`src/rtl/dmem_access_arbiter_pkg.sv`:
```
// Shared types and constants for the data-memory access arbiter.
package dmem_access_arbiter_pkg;

    typedef logic [1:0] arb_state_t;

    localparam arb_state_t ST_IDLE   = 2'd0;
    localparam arb_state_t ST_ACCESS = 2'd1;
    localparam arb_state_t ST_DONE   = 2'd2;

    localparam logic PORT_PIPE = 1'b0;
    localparam logic PORT_LOAD = 1'b1;

    localparam int DEF_WAIT_CYCLES = 1;
    localparam int DEF_DEPTH       = 64;

    // Misaligned or beyond the last word: rejected without touching memory.
    function automatic logic addr_bad(input logic [31:0] addr, input int depth);
        return (addr[1:0] != 2'b00) || ({2'b00, addr[31:2]} >= 32'(depth));
    endfunction

endpackage

```
`src/rtl/dmem_arb_pick.sv`:
```
// Combinational grant selection between pipeline and loader ports.
// DMEM_ARB_RR_EN selects round-robin tie-breaking; default is fixed priority to the pipeline.
module dmem_arb_pick
    import dmem_access_arbiter_pkg::*;
(
    input  logic p_req,
    input  logic l_req,
    input  logic last_grant,
    output logic grant_valid,
    output logic grant_id
);

    assign grant_valid = p_req | l_req;

`ifdef DMEM_ARB_RR_EN
    assign grant_id = (p_req && l_req) ? ~last_grant : (p_req ? PORT_PIPE : PORT_LOAD);
`else
    logic unused_last_grant;
    assign unused_last_grant = last_grant;
    assign grant_id = p_req ? PORT_PIPE : PORT_LOAD;
`endif

endmodule

```
`src/rtl/dmem_access_arbiter.sv`:
```
// Shares the single-port data memory between the pipeline MEM stage and the loader port.
// Tie-breaking policy is chosen in dmem_arb_pick via DMEM_ARB_RR_EN.
module dmem_access_arbiter
    import dmem_access_arbiter_pkg::*;
#(
    parameter int WAIT_CYCLES = DEF_WAIT_CYCLES,
    parameter int DEPTH       = DEF_DEPTH,
    parameter int AW          = $clog2(DEPTH)
) (
    input  logic          clk,
    input  logic          rst_n,
    input  logic          p_req,
    input  logic          p_we,
    input  logic [31:0]   p_addr,
    input  logic [31:0]   p_wdata,
    output logic          p_ack,
    output logic [31:0]   p_rdata,
    output logic          p_err,
    output logic          p_stall,
    input  logic          l_req,
    input  logic          l_we,
    input  logic [31:0]   l_addr,
    input  logic [31:0]   l_wdata,
    output logic          l_ack,
    output logic [31:0]   l_rdata,
    output logic          l_err,
    output logic          mem_r_en,
    output logic          mem_w_en,
    output logic [AW-1:0] mem_addr,
    output logic [31:0]   mem_st_val,
    input  logic [31:0]   mem_rd_val
);

    // state  | meaning
    // IDLE   | waiting for a request; arbitrates and latches the winner
    // ACCESS | memory cycle with cnt wait states remaining
    // DONE   | issues the owner's one-cycle ack on the next edge

    arb_state_t    state;
    logic [3:0]    cnt;
    logic          owner;
    logic          we_q;
    logic          err_q;
    logic          last_grant;
    logic [AW-1:0] addr_q;
    logic [31:0]   wdata_q;

    logic          grant_valid;
    logic          grant_id;
    logic [31:0]   sel_addr;
    logic          sel_bad;
    logic          in_access;

    dmem_arb_pick u_pick (
        .p_req       (p_req),
        .l_req       (l_req),
        .last_grant  (last_grant),
        .grant_valid (grant_valid),
        .grant_id    (grant_id)
    );

    assign sel_addr = (grant_id == PORT_LOAD) ? l_addr : p_addr;
    assign sel_bad  = addr_bad(sel_addr, DEPTH);

    always_ff @(posedge clk or negedge rst_n) begin
        if (!rst_n) begin
            state      <= ST_IDLE;
            cnt        <= '0;
            owner      <= PORT_PIPE;
            we_q       <= 1'b0;
            err_q      <= 1'b0;
            last_grant <= PORT_LOAD;
            addr_q     <= '0;
            wdata_q    <= '0;
            p_ack      <= 1'b0;
            l_ack      <= 1'b0;
            p_err      <= 1'b0;
            l_err      <= 1'b0;
            p_rdata    <= '0;
            l_rdata    <= '0;
        end else begin
            p_ack <= 1'b0;
            l_ack <= 1'b0;
            p_err <= 1'b0;
            l_err <= 1'b0;
            case (state)
                ST_IDLE: begin
                    if (grant_valid) begin
                        owner      <= grant_id;
                        last_grant <= grant_id;
                        we_q       <= (grant_id == PORT_LOAD) ? l_we : p_we;
                        wdata_q    <= (grant_id == PORT_LOAD) ? l_wdata : p_wdata;
                        addr_q     <= sel_addr[AW+1:2];
                        err_q      <= sel_bad;
                        cnt        <= 4'(WAIT_CYCLES);
                        state      <= sel_bad ? ST_DONE : ST_ACCESS;
                    end
                end
                ST_ACCESS: begin
                    if (cnt == 4'd0) begin
                        if (!we_q) begin
                            if (owner == PORT_LOAD) l_rdata <= mem_rd_val;
                            else                    p_rdata <= mem_rd_val;
                        end
                        state <= ST_DONE;
                    end else begin
                        cnt <= cnt - 4'd1;
                    end
                end
                ST_DONE: begin
                    if (owner == PORT_LOAD) begin
                        l_ack <= 1'b1;
                        l_err <= err_q;
                    end else begin
                        p_ack <= 1'b1;
                        p_err <= err_q;
                    end
                    state <= ST_IDLE;
                end
                default: state <= ST_IDLE;
            endcase
        end
    end

    // Only the last wait-state cycle writes, so one access commits exactly once.
    assign in_access  = (state == ST_ACCESS);
    assign mem_r_en   = in_access & ~we_q;
    assign mem_w_en   = in_access & we_q & (cnt == 4'd0);
    assign mem_addr   = in_access ? addr_q : '0;
    assign mem_st_val = in_access ? wdata_q : '0;

    assign p_stall = p_req & ~p_ack;

endmodule

```
`config.mk`:
```
export PLATFORM = ihp-sg13g2
export DESIGN_NAME = dmem_access_arbiter
export DESIGN_NICKNAME = d
export VERILOG_FILES = /design/src/rtl/dmem_access_arbiter_pkg.sv /design/src/rtl/dmem_arb_pick.sv /design/src/rtl/dmem_access_arbiter.sv
export SDC_FILE = /design/constraint.sdc
export NUM_CORES = 1
export LEC_CHECK = 0
export BUFFER_PORTS_ARGS = -buffer_cell sg13g2_buf_4
export CORE_AREA = 25 25 175 178
export CTS_CLUSTER_DIAMETER = 100
export CTS_CLUSTER_SIZE = 8
export DETAILED_ROUTE_END_ITERATION = 10
export DIE_AREA = 0 0 200 203
export PLACE_DENSITY = 0.82
export SLEW_MARGIN = 20
export SYNTH_ARGS = -nofsm -noshare
export SYNTH_HDL_FRONTEND = slang
export SYNTH_SLANG_ARGS = --single-unit
```
`constraint.sdc`:
```
create_clock -name clk -period 1 [get_ports clk]
set_input_delay 0.2 -clock clk [delete_from_list [all_inputs] [get_ports clk]]
set_output_delay 0.2 -clock clk [all_outputs]
set_load 0.02 [all_outputs]
```
[After elaboration in Yosys (flattened, before gate mapping)]
Index checks and enable logic that the tools add are counted.
Widths: inputs -> output; s select.
Cells by class
  add/subtract/negate cells: 1
  $mul: 0
  div/mod/pow operators: 0
  magnitude comparators: 1
  equal/unequal tests: 5
  shift operators: 0
  multiplexer cells: 21
  bitwise operators: 8
  reductions and logical operators: 10
Operator list (number)
  $mux 32: 3
  $ge 30x7->1 const B: 1
  $mux 1: 10
  $mux 4: 2
  $pmux 4 s2: 1
  $reduce_and 4->1: 2
  $mux 2: 3
  $mux 6: 1
  $and 1x1->1: 4
  $logic_not 4->1: 1
  $ne 2x2->1 const B: 2
  $pmux 2 s2: 1
  $reduce_and 2->1: 2
  $reduce_bool 2->1: 2
  $sub 4x1->4 const B: 1
  $not 1->1: 3
  $reduce_and 3->1: 1
  $eq 2x1->1 const B: 1
  $eq 2x2->1 const B: 1
  $logic_not 2->1: 1
  $ne 2x1->1 const B: 1
  $logic_or 1x1->1: 1
  $or 1x1->1: 1
Storage, ports and cells
  flip-flop bits (word level): 115
  latch bits: 0
  RAM bits: 0
  memory bits (read-only): 0
  bits of input ports: 166
  word-level logic and storage cells: 59
  memories: 0

[Depth between registers and ports, before layout]
Gate-level depths: netlist (run 1).
  depth after elaboration: 6
  mapped depth: 7

[Modules after synthesis]
Synthesis (run 1) repeated with hierarchy kept, for this count alone.
Unflattened totals
  cells, all modules: 470
  area, all modules: 9494.8 um^2
By module, submodules not included
  dmem_access_arbiter: times used 1, cells each 468, area an instance 9480.2 um^2
  dmem_arb_pick: times used 1, cells each 2, area an instance 14.5 um^2

[Least setup slack after synthesis (run 1)]
Ideal clock, no wire load.
  path kind: register -> register
  start: register state[0]
  end: register p_rdata[0]
  setup time: 0.122 ns
  data arrival time: 0.993 ns
  required time: 0.878 ns
  setup slack: -0.115 ns
  cell stages (with the launch flop): 6
  path buffers: 1
  clock period less this slack: 1.115 ns
  cell sequence: dfrbpq_1 -> nor2b_2 -> nand3_1 -> nor3_2 -> buf_8 -> mux2_1
On the way
  cells in the longest elaborated chain, start to end: 2
Ends and longest elaborated chain
  from (decl): RTL line dmem_access_arbiter.sv:39  | arb_state_t state;
  from (signal assigned): RTL line dmem_access_arbiter.sv:96  | state <= sel_bad ? ST_DONE : ST_ACCESS;
  $eq 2x1->1: RTL line dmem_access_arbiter.sv:86  | case (state)
  $reduce_and 4->1 (no source line)
  to (signal assigned): RTL line dmem_access_arbiter.sv:103  | else p_rdata <= mem_rd_val;
  to (decl): RTL line dmem_access_arbiter.sv:17  | output logic [31:0] p_rdata,
Every way passes these cells.
A chain may end at the register's enable or synchronous reset.

[Worst setup path in the final report (run 1)]
  start: register state[0]
  end: output port mem_addr[4]
On the way
  cells in the longest elaborated chain, start to end: 2
Ends and longest elaborated chain
  $eq 2x1->1: RTL line dmem_access_arbiter.sv:126  | assign in_access = (state == ST_ACCESS);
  $mux 6: RTL line dmem_access_arbiter.sv:129  | assign mem_addr = in_access ? addr_q : '0;
  to (decl): RTL line dmem_access_arbiter.sv:29  | output logic [AW-1:0] mem_addr,
Every way passes these cells.

==> results of run 1 <==
sequential cells by signal (all words and copies together) (netlist names):
| name | cells |
|---|---|
| addr_q | 6 |
| cnt | 4 |
| err_q | 1 |
| l_ack | 1 |
| l_err | 1 |
| l_rdata | 32 |
| owner | 1 |
| p_ack | 1 |
| p_err | 1 |
| p_rdata | 32 |
| state | 2 |
| wdata_q | 32 |
| we_q | 1 |
cells in the mapped netlist (all sizes together) (2+ instances only):
| cell type | n |
|---|---|
| nor2 | 46 |
| nand2b | 3 |
| nor2b | 43 |
| nor3 | 4 |
| dfrbpq | 115 |
| inv | 3 |
| nand2 | 7 |
| a21oi | 78 |
| buf | 30 |
| nand3 | 2 |
| o21ai | 3 |
| mux2 | 65 |
| nand4 | 2 |
| or4 | 2 |
| and2 | 43 |
| nor4 | 12 |
| a21o | 2 |
| and3 | 3 |
stage by stage:
stage	instances	cell area, µm²	power [W]	setup TNS, ps	worst slack (ps)
6_report	893	17000	0.0148	-27960	-352
5_1_grt	893	17000	0.0152	-41460	-450
4_1_cts	876	16500	0.0147	-22540	-332
3_5_place_dp	805	14300	0.00799	-4180	-104
3_3_place_gp	804	14300	0.00793	-1840	-66.1
2_1_floorplan	468	9460	0.00713	-3160	-95.5
per-layer routing:
layer / global-route usage, % / vias to the layer above / part of all wire, %
Metal1: - / 2554 / -
Metal2: 25.4 / 2308 / 56
Metal3: 14.8 / 104 / 42
Metal4: 0.0646 / 0 / 2.2
Metal5: 0 / - / 0
placed cells by master, fill, tap and decap left out, types with 3 or more instances in the layout:
master	netlist	layout
a21oi_1	78	78
mux2_1	65	65
buf_16	0	24
buf_1	23	45
nor3_1	3	3
nor2_1	44	42
nand2b_1	3	3
and3_1	3	3
dfrbpq_1	115	114
o21ai_1	3	3
nor4_1	12	12
nand2_1	7	7
and2_2	0	3
inv_1	3	16
and2_1	43	40
buf_2	1	17
nor2b_2	1	3
nor2b_1	42	40
buf_4	3	240
dlygate4sd3_1	0	9
buf_8	3	107
nor2_2	2	4
cells by family (layout without fill, tap and decap cells):
| family | count (synthesis) | after routing | share of synthesized area (%) |
|---|---|---|---|
| buf+inv | 33 | 458 | 3.25 |
| simple gates | 170 | 170 | 16.1 |
| flops | 115 | 115 | 59.8 |
| mux | 65 | 65 | 12.5 |
| compound gates | 85 | 85 | 8.34 |
path summary, 6_finish.rpt:
check	slack, ps	endpoint	startpoint	cells after the start
setup reg to reg	-260	l_rdata[22]	state[0]	8
hold reg to reg	290	l_err	err_q	1
min in group asynchronous	80	p_rdata[21]	rst_n	1
max in group asynchronous	470	l_rdata[27]	rst_n	3
hold / removal	30	l_rdata[4]	mem_rd_val[4]	2
setup / recovery	-350	mem_addr[4]	state[0]	6
power breakdown:
part | total, W | internal [W] | switching, W
clock network | 0.00668 | 0.00477 | 0.00191
registers | 0.00676 | 0.00661 | 0.000151
logic | 0.00133 | 0.000812 | 0.000514
critical path, stage by stage (launching register included):
cell and delay, ps:
dfrbpq_2 180, nor2b_2 140, buf_8 110, buf_16 80, buf_8 70, and2_2 120, buf_8 80
area by class of cell:
class / instances / area [µm²]
inverter: 3 / 16.3
timing repair buffer: 393 / 6220
sequential: 115 / 5640
multi-input combinational: 320 / 3500
clock buffer: 49 / 1500
clock inverter: 13 / 70.8
fill: 837 / 5620
timing repair:
action | CTS | global route
hold buffers | 1 | 8
endpoints found under the hold margin | 1 | 13
setup endpoints to repair | 134 | 150
setup buffers | 8 | 10
pin swaps | 4 | 6
gates resized for setup | 68 | 29
==> out/results.tsv, run 1 <==
metric	value	unit
outcome	finished, violations left	
failing checks	fanout limit, setup timing	
sequential element share of the synthesized area	59.8	%
synthesized area	9420	µm²
CTS max path bufs	3	
RePlAce Congestion	0.603	
RSZ-0062 raised after global routing	true	
utilization after layout	75.1	%
CTS tree	built	
type of origin of the critical path	flop	
total number of vias	4966	
FF+latch count, synth	115	
max_slew headroom	90.4	%
grt total ovfl	0	
total wire length	30.5	mm
GRT Util Overall	9.82	%
number of port buffers	274	
Final WS setup	-352	ps
Worst-path clk slew	20	ps
DR vias/cell	5.56	
antenna viol nets, final	0	
Initial Utilization	41.8	%
synth warn	1	
Final min period	1350	ps
largest net degree at the start of global routing	17	
period utilization	135	%
CTS root buf	buf_8	
MaxCap Viol Count	0	
post-synth top area cell	dfrbpq_1	
max-fanout violation count	1	
WL Metal2	17.2	mm
Max VDD drop	5.69	mV
CP Data Required Time	800	ps
Worst Hold Class	primary input to flop	
top-area cell type share of the netlist area	59.8	%
Top FF cell, synth	dfrbpq_1	
CTS Buf Count	49	
worst skew pair latency	370	ps
io pins	275	
final layout net count	1048	
First DRT Iteration DRCs	332	
DRC errors left	0	
ANT cells	0	
type of the worst setup path	flop to primary output	
Die Width	200	µm
skew final	18.3	ps
Metal3 WL	12.7	mm
top cells by area, synth	dfrbpq_1 60%, mux2_1 13%, a21oi_1 7.5%, and2_1 4.1%, nor2b_1 4.0%	
first-pass GRT wire length	43.5	mm
post-synth cell types	29	
P&R area growth vs syn	79.9	%
Final setup viols	145	
f_max	740	MHz
Worst EP arrival	1150	ps
Core ar.	22600	µm²
Tap Count	0	
Die Y	203	µm
vias in the first global route	5297	
CP Max Fanout	8	
Final Hold Viols	0	
Slew Limit Fails	0	
Mean Syn Cell Area	20.1	µm²
leakage power	581	nW
DRT Pass-1 Iters	4	
CTS HTree Levels	5	
Worst Setup End Kind	primary output	
Syn Nets	634	
Metal4 wire len	684	µm
HPWL after detailed placement	23.5	mm
P per Cell Area	871	nW/µm²
Worst-Margin Slew	241	ps
share of cells above drive strength 1	44.8	%
Wirelength per Cell	34.2	µm
synthesized instance count	468	
WHS	33.0	ps
antenna violations before repair	0	
die area	40600	µm²
row count	40	
CTS sink count	115	
(Power assumes the default switching activity.)
==> run 2, diff against run 1 <==
Settings changed: BUFFER_PORTS_ARGS -buffer_cell sg13g2_buf_4 to -buffer_cell sg13g2_buf_2, PLACE_DENSITY 0.82 to 0.83.
==> run 2 against run 1 <==
The run still ends with fanout limit, setup timing unresolved. Worst setup slack better by 21 ps. Sequential share of layout area rose by 2.9 points. Cell count fell by 0.90%. Global-route usage fell by 0.52 points. Critical path depth is the same. Core utilization down 6.0 points. Via count up 1.0%. First-iteration DRC count down 14%. Combinational power is 16% lower.
==> out/results.tsv, run 2 (synthesis gave the netlist of run 1 again) <==
metric	value	unit
max-fanout violation count	1	
Final WS setup	-331	ps
Largest regs	l_rdata (32), p_rdata (32), wdata_q (32)	
grt total ovfl	0	
Max VDD drop	12.6	mV
CTS max path bufs	3	
io pins	275	
slowest cell delay on critical path	190	ps
slowest CP cell	dfrbpq_2	
total wire length	31.2	mm
commonest cells after routing, fill and taps aside	259 x buf_2, 113 x dfrbpq_1, 91 x buf_8	
antenna viol nets, final	0	
setup TNS	-24300	ps
commonest non-fill, non-tap cell in the layout	buf_2	
CP Data Required Time	800	ps
share of cells above drive strength 1	45.2	%
critical path cell sequence	nor2b_2, buf_8, buf_16, buf_1, and2_2, buf_8	
P per Cell Area	938	nW/µm²
Tap Count	0	
Worst-path clk slew	30	ps
DRT Pass-1 Iters	4	
cell repeated most along the worst path	buf_8	
DRC errors left	0	
HPWL after detailed placement	22.3	mm
type of origin of the critical path	flop	
flop-to-flop setup slack	-210	ps
Initial Utilization	41.8	%
Slew Limit Fails	0	
f_max	751	MHz
vias in the first global route	5172	
Crit path max-delay family	buffers and inverters	
P&R area growth vs syn	65.5	%
max_slew headroom	90.4	%
Worst Hold Class	primary input to flop	
CTS tree	built	
Die Y	203	µm
crit path buf inv count	4	
CTS Buf Count	49	
largest net degree at the start of global routing	17	
CTS sink count	115	
fill count	939	
Die Width	200	µm
Wirelength per Cell	35.2	µm
worst skew pair latency	370	ps
Final min period	1330	ps
Core ar.	22600	µm²
failing checks	fanout limit, setup timing	
RSZ-0062 raised after global routing	true	
MaxCap Viol Count	0	
row count	40	
final layout net count	1040	
outcome	finished, violations left	
number of port buffers	274	
Worst-Margin Slew	241	ps
total number of vias	5016	
CTS HTree Levels	5	
Worst Setup End Kind	primary output	
CP Max Fanout	8	
die area	40600	µm²
Worst EP arrival	1130	ps
Final setup viols	136	
RePlAce Congestion	0.605	
DR vias/cell	5.67	
GRT Util Overall	9.30	%
antenna violations before repair	0	
type of the worst setup path	flop to primary output	
ANT cells	0	
period utilization	133	%
WHS	33.1	ps
first-pass GRT wire length	41.5	mm
skew final	19.1	ps
Final Hold Viols	0	
CTS root buf	buf_8	
First DRT Iteration DRCs	287	
leakage power	627	nW
==> run 2: cell types whose count changed in the layout (fill, tap and decap cells not counted) <==
cell / previous run / this run
a21oi_1: 78 / 76
a21oi_2: 0 / 2
and2_1: 40 / 38
and2_2: 3 / 5
buf_1: 45 / 49
buf_16: 24 / 32
buf_2: 17 / 259
buf_4: 240 / 1
buf_8: 107 / 91
dfrbpq_1: 114 / 113
dfrbpq_2: 1 / 2
dlygate4sd3_1: 9 / 2
==> run 2: path summary, 6_finish.rpt <==
check | end | start | cells after the start
worst min register to register | wdata_q[4] | wdata_q[4] | 2
min in group asynchronous | wdata_q[23] | rst_n | 2
max in group asynchronous | l_rdata[9] | rst_n | 3
worst max-delay path | mem_st_val[8] | state[0] | 6
worst min-delay path | p_rdata[27] | mem_rd_val[27] | 2
worst max register to register | l_rdata[21] | state[0] | 7
==> run 2: cell type report <==
type	instances	area, µm²	area share [%]
clock buffers	49	1500	9.65
flip-flops and latches	115	5640	36.2
repair buffers	385	4850	31.1
clock inverters	13	70.8	0.454
multi-input cells	320	3520	22.6
inverters	3	16.3	0.105
==> run 2: power breakdown <==
group	internal [W]	switching (W)	total, W
Clock	0.00477	0.00197	0.00674
Sequential	0.00661	0.000153	0.00676
Combinational	0.000614	0.000510	0.00112
==> run 2: timing repair <==
action	CTS	global route
setup buffers	29	7
resized for setup	46	54
pin swaps	11	6
setup endpoints to repair	138	142
hold endpoints to repair	0	2
hold buffers	0	2
==> run 2: metrics by stage <==
stage                     total power [W]  worst slack [ps]  std cells  instance area (µm²)  util [%]
after floorplan                   0.00713             -95.5        468                 9460         -
after global placement            0.00773             -49.7        812                12800      56.7
after detailed placement          0.00777              -178        813                12800      56.8
after CTS                          0.0144              -343        879                14900      66.1
after global routing               0.0150              -394        885                15600      69.1
final                              0.0146              -331        885                15600      69.1
==> run 2: per-layer routing <==
metal | up-vias | routed length, µm | track usage (%) | part of all wire [%]
Metal2 | 2370 | 17100 | 23.8 | 55
Metal1 | 2531 | - | - | -
Metal3 | 115 | 13200 | 14.3 | 42
Metal4 | 0 | 811 | 0.0431 | 2.6
Metal5 | - | 0 | 0 | 0
==> run 3, diff against run 2 <==
Settings changed: ABC_AREA set to 1, CORE_AREA 25 25 175 178 to 25 25 176 179, DIE_AREA 0 0 200 203 to 0 0 201 204, PLACE_DENSITY 0.83 to 0.84.
==> run 3 against run 2 <==
Highest routed layer unchanged. Register-to-register slack worse by 50 ps. Worst hold slack better by 6.1 ps. Cell count is 20% higher. Largest power group is now clock. The run still ends with fanout limit, setup timing unresolved.
==> out/results.tsv, run 3 <==
metric	value	unit
outcome	finished, violations left	
failing checks	fanout limit, setup timing	
Wirelength per Cell	30.4	µm
CP Data Required Time	800	ps
DR vias/cell	5.55	
leakage power	584	nW
P per Cell Area	861	nW/µm²
worst setup path endpoint	mem_st_val[30]	
DRC errors left	0	
Syn Nets	810	
cell repeated most along the worst path	buf_8	
worst skew pair latency	360	ps
ANT cells	0	
CTS Buf Count	49	
Worst Hold Class	primary input to flop	
Core ar.	22700	µm²
type of origin of the critical path	flop	
Die Width	201	µm
Max VDD drop	11.1	mV
post-synth cell types	20	
commonest non-fill, non-tap cell in the layout	buf_2	
f_max	762	MHz
CTS max path bufs	3	
Pwr Total	0.0144	W
combinational cell fraction of total power	8.8	%
switching power total	0.00270	W
Worst-path clk slew	20	ps
final layout net count	1221	
total number of vias	5916	
post-synth top area cell	dfrbpq_1	
RR Endpoint	p_rdata[11]	
slowest cell delay on critical path	190	ps
RSZ-0062 raised after global routing	true	
crit path from	state[0]	
top-count cell post-synth	o21ai_1	
sequential element share of the synthesized area	57.4	%
commonest cells after routing, fill and taps aside	270 x buf_2, 147 x o21ai_1, 114 x dfrbpq_1	
vias in the first global route	5759	
Final WS setup	-313	ps
Initial Utilization	43.2	%
CTS sink count	115	
Pint	0.0117	W
Worst Setup End Kind	primary output	
Slew Limit Fails	0	
largest net degree at the start of global routing	17	
fill count	897	
GRT Util Overall	9.59	%
top cells by count, synth	147 x o21ai_1, 129 x nand2_1, 115 x dfrbpq_1, 80 x inv_1, 77 x nor2_1	
MaxCap Viol Count	0	
max-fanout violation count	1	
Tap Count	0	
grt total ovfl	0	
mux contribution to synthesized area	0	%
top-area cell type share of the netlist area	57.4	%
post-synthesis xor/xnor area fraction	0	%
Top FF cell, synth	dfrbpq_1	
synthesized instance count	644	
P&R area growth vs syn	70.6	%
synthesized area	9820	µm²
RR Startpoint	state[0]	
CP Max Fanout	6	
number of port buffers	274	
CTS root buf	buf_8	
DRT Pass-1 Iters	5	
number of placed cells counting well taps	988	
period utilization	131	%
total wire length	32.4	mm
Final Hold Viols	0	
simple-gate share of the synthesized area	20.4	%
Setup WS pre-CTS	-554	ps
Mean Syn Cell Area	15.2	µm²
Seq pwr share	44.4	%
hold-fix buffer count after cts	0	
critical path cell sequence	inv_2, nor2_2, inv_4, buf_8, buf_16, buf_8, nor2_2, buf_8	
Worst-Margin Slew	253	ps
antenna violations before repair	0	
Worst EP arrival	1110	ps
Final setup viols	110	
FF+latch count, synth	115	
row count	40	
CTS tree	built	
Largest regs	l_rdata (32), p_rdata (32), wdata_q (32)	
worst reg2reg path depth	10	
Clock Power Share	46.7	%
Die Y	204	µm
die area	41000	µm²
RePlAce Congestion	0.629	
Final min period	1310	ps
First DRT Iteration DRCs	407	
antenna viol nets, final	0	
max_slew headroom	89.9	%
slowest CP cell	dfrbpq_2	
top cells by area, synth	dfrbpq_1 57%, o21ai_1 14%, nand2_1 9.5%, nor2_1 5.7%, inv_1 4.4%	
skew final	10.1	ps
CTS HTree Levels	5	
type of the worst setup path	flop to primary output	
HPWL after detailed placement	22.1	mm
share of cells above drive strength 1	46.2	%
Sw Share	18.7	%
synth warn	1	
Finished Layout Cells	1066	
largest family of logic cells by synthesized area	simple AND/OR/NAND/NOR gates	
WHS	39.3	ps
flop-to-flop setup slack	-260	ps
compound-gate portion of the synthesized area	13.9	%
first-pass GRT wire length	43.8	mm
io pins	275	
## run 3: metal layers
metal | GRT usage, % | vias to the layer above | wire [µm]
Metal5 | 0 | - | 0
Metal4 | 0.117 | 0 | 1510
Metal3 | 13.8 | 200 | 12500
Metal2 | 25.6 | 2766 | 18300
Metal1 | - | 2950 | -
## run 3: timing repair
action	in CTS	in global routing
pin swaps	11	46
setup endpoints to repair	128	143
setup buffers	20	11
gates resized for setup	144	68
## run 3: power by group through the flow
stage | registers (W) | logic, W | clock network [W]
after floorplan | 0.00641 | 0.000421 | 0
after global placement | 0.00643 | 0.000952 | 0
after detailed placement | 0.00643 | 0.000987 | 0
after CTS | 0.00640 | 0.00103 | 0.00670
after global routing | 0.00644 | 0.00139 | 0.00702
final | 0.00641 | 0.00127 | 0.00674
## run 3: cell families (layout without fill, tap and decap cells)
logic type | count (synthesis) | in the layout
AND/OR/NAND/NOR | 261 | 261
AO/OA/AOI/OAI | 150 | 150
buffers and inverters | 118 | 540
flip-flops | 115 | 115
## run 3: worst max-delay path, delay by kind of cell, from the launching register on
kind | cells | cell delay (ps)
AND/OR/NAND/NOR | 2 | 160
buffers and inverters | 6 | 400
flip-flops | 1 | 190
## run 3: final cells by class
type | count | area, µm² | area share (%)
inverter | 82 | 455 | 2.72
sequential | 115 | 5640 | 33.6
clock inverter | 13 | 70.8 | 0.422
clock buffer | 49 | 1500 | 8.98
timing repair buffer | 396 | 5450 | 32.5
multi-input combinational | 411 | 3640 | 21.7
## run 3: stage by stage
stage	TNS, ps	util (%)	area (µm²)
3_5_place_dp	-18270	57.8	13100
6_report	-23270	73.8	16800
4_1_cts	-21390	70.5	16000
5_1_grt	-32780	73.8	16800
3_3_place_gp	-1660	57.7	13100
2_1_floorplan	-3500	-	9830
## run 3: worst min-delay path by stage
stage | cells past startpoint | from | slack, ps | to
6_report | 3 | mem_rd_val[30] | 40 | p_rdata[30]
5_1_grt | 3 | mem_rd_val[14] | 20 | p_rdata[14]
4_1_cts | 3 | mem_rd_val[10] | 20 | l_rdata[10]
3_5_place_dp | 2 | cnt[3] | 280 | cnt[3]
3_3_place_gp | 2 | cnt[3] | 270 | cnt[3]
2_1_floorplan | 2 | cnt[3] | 260 | cnt[3]
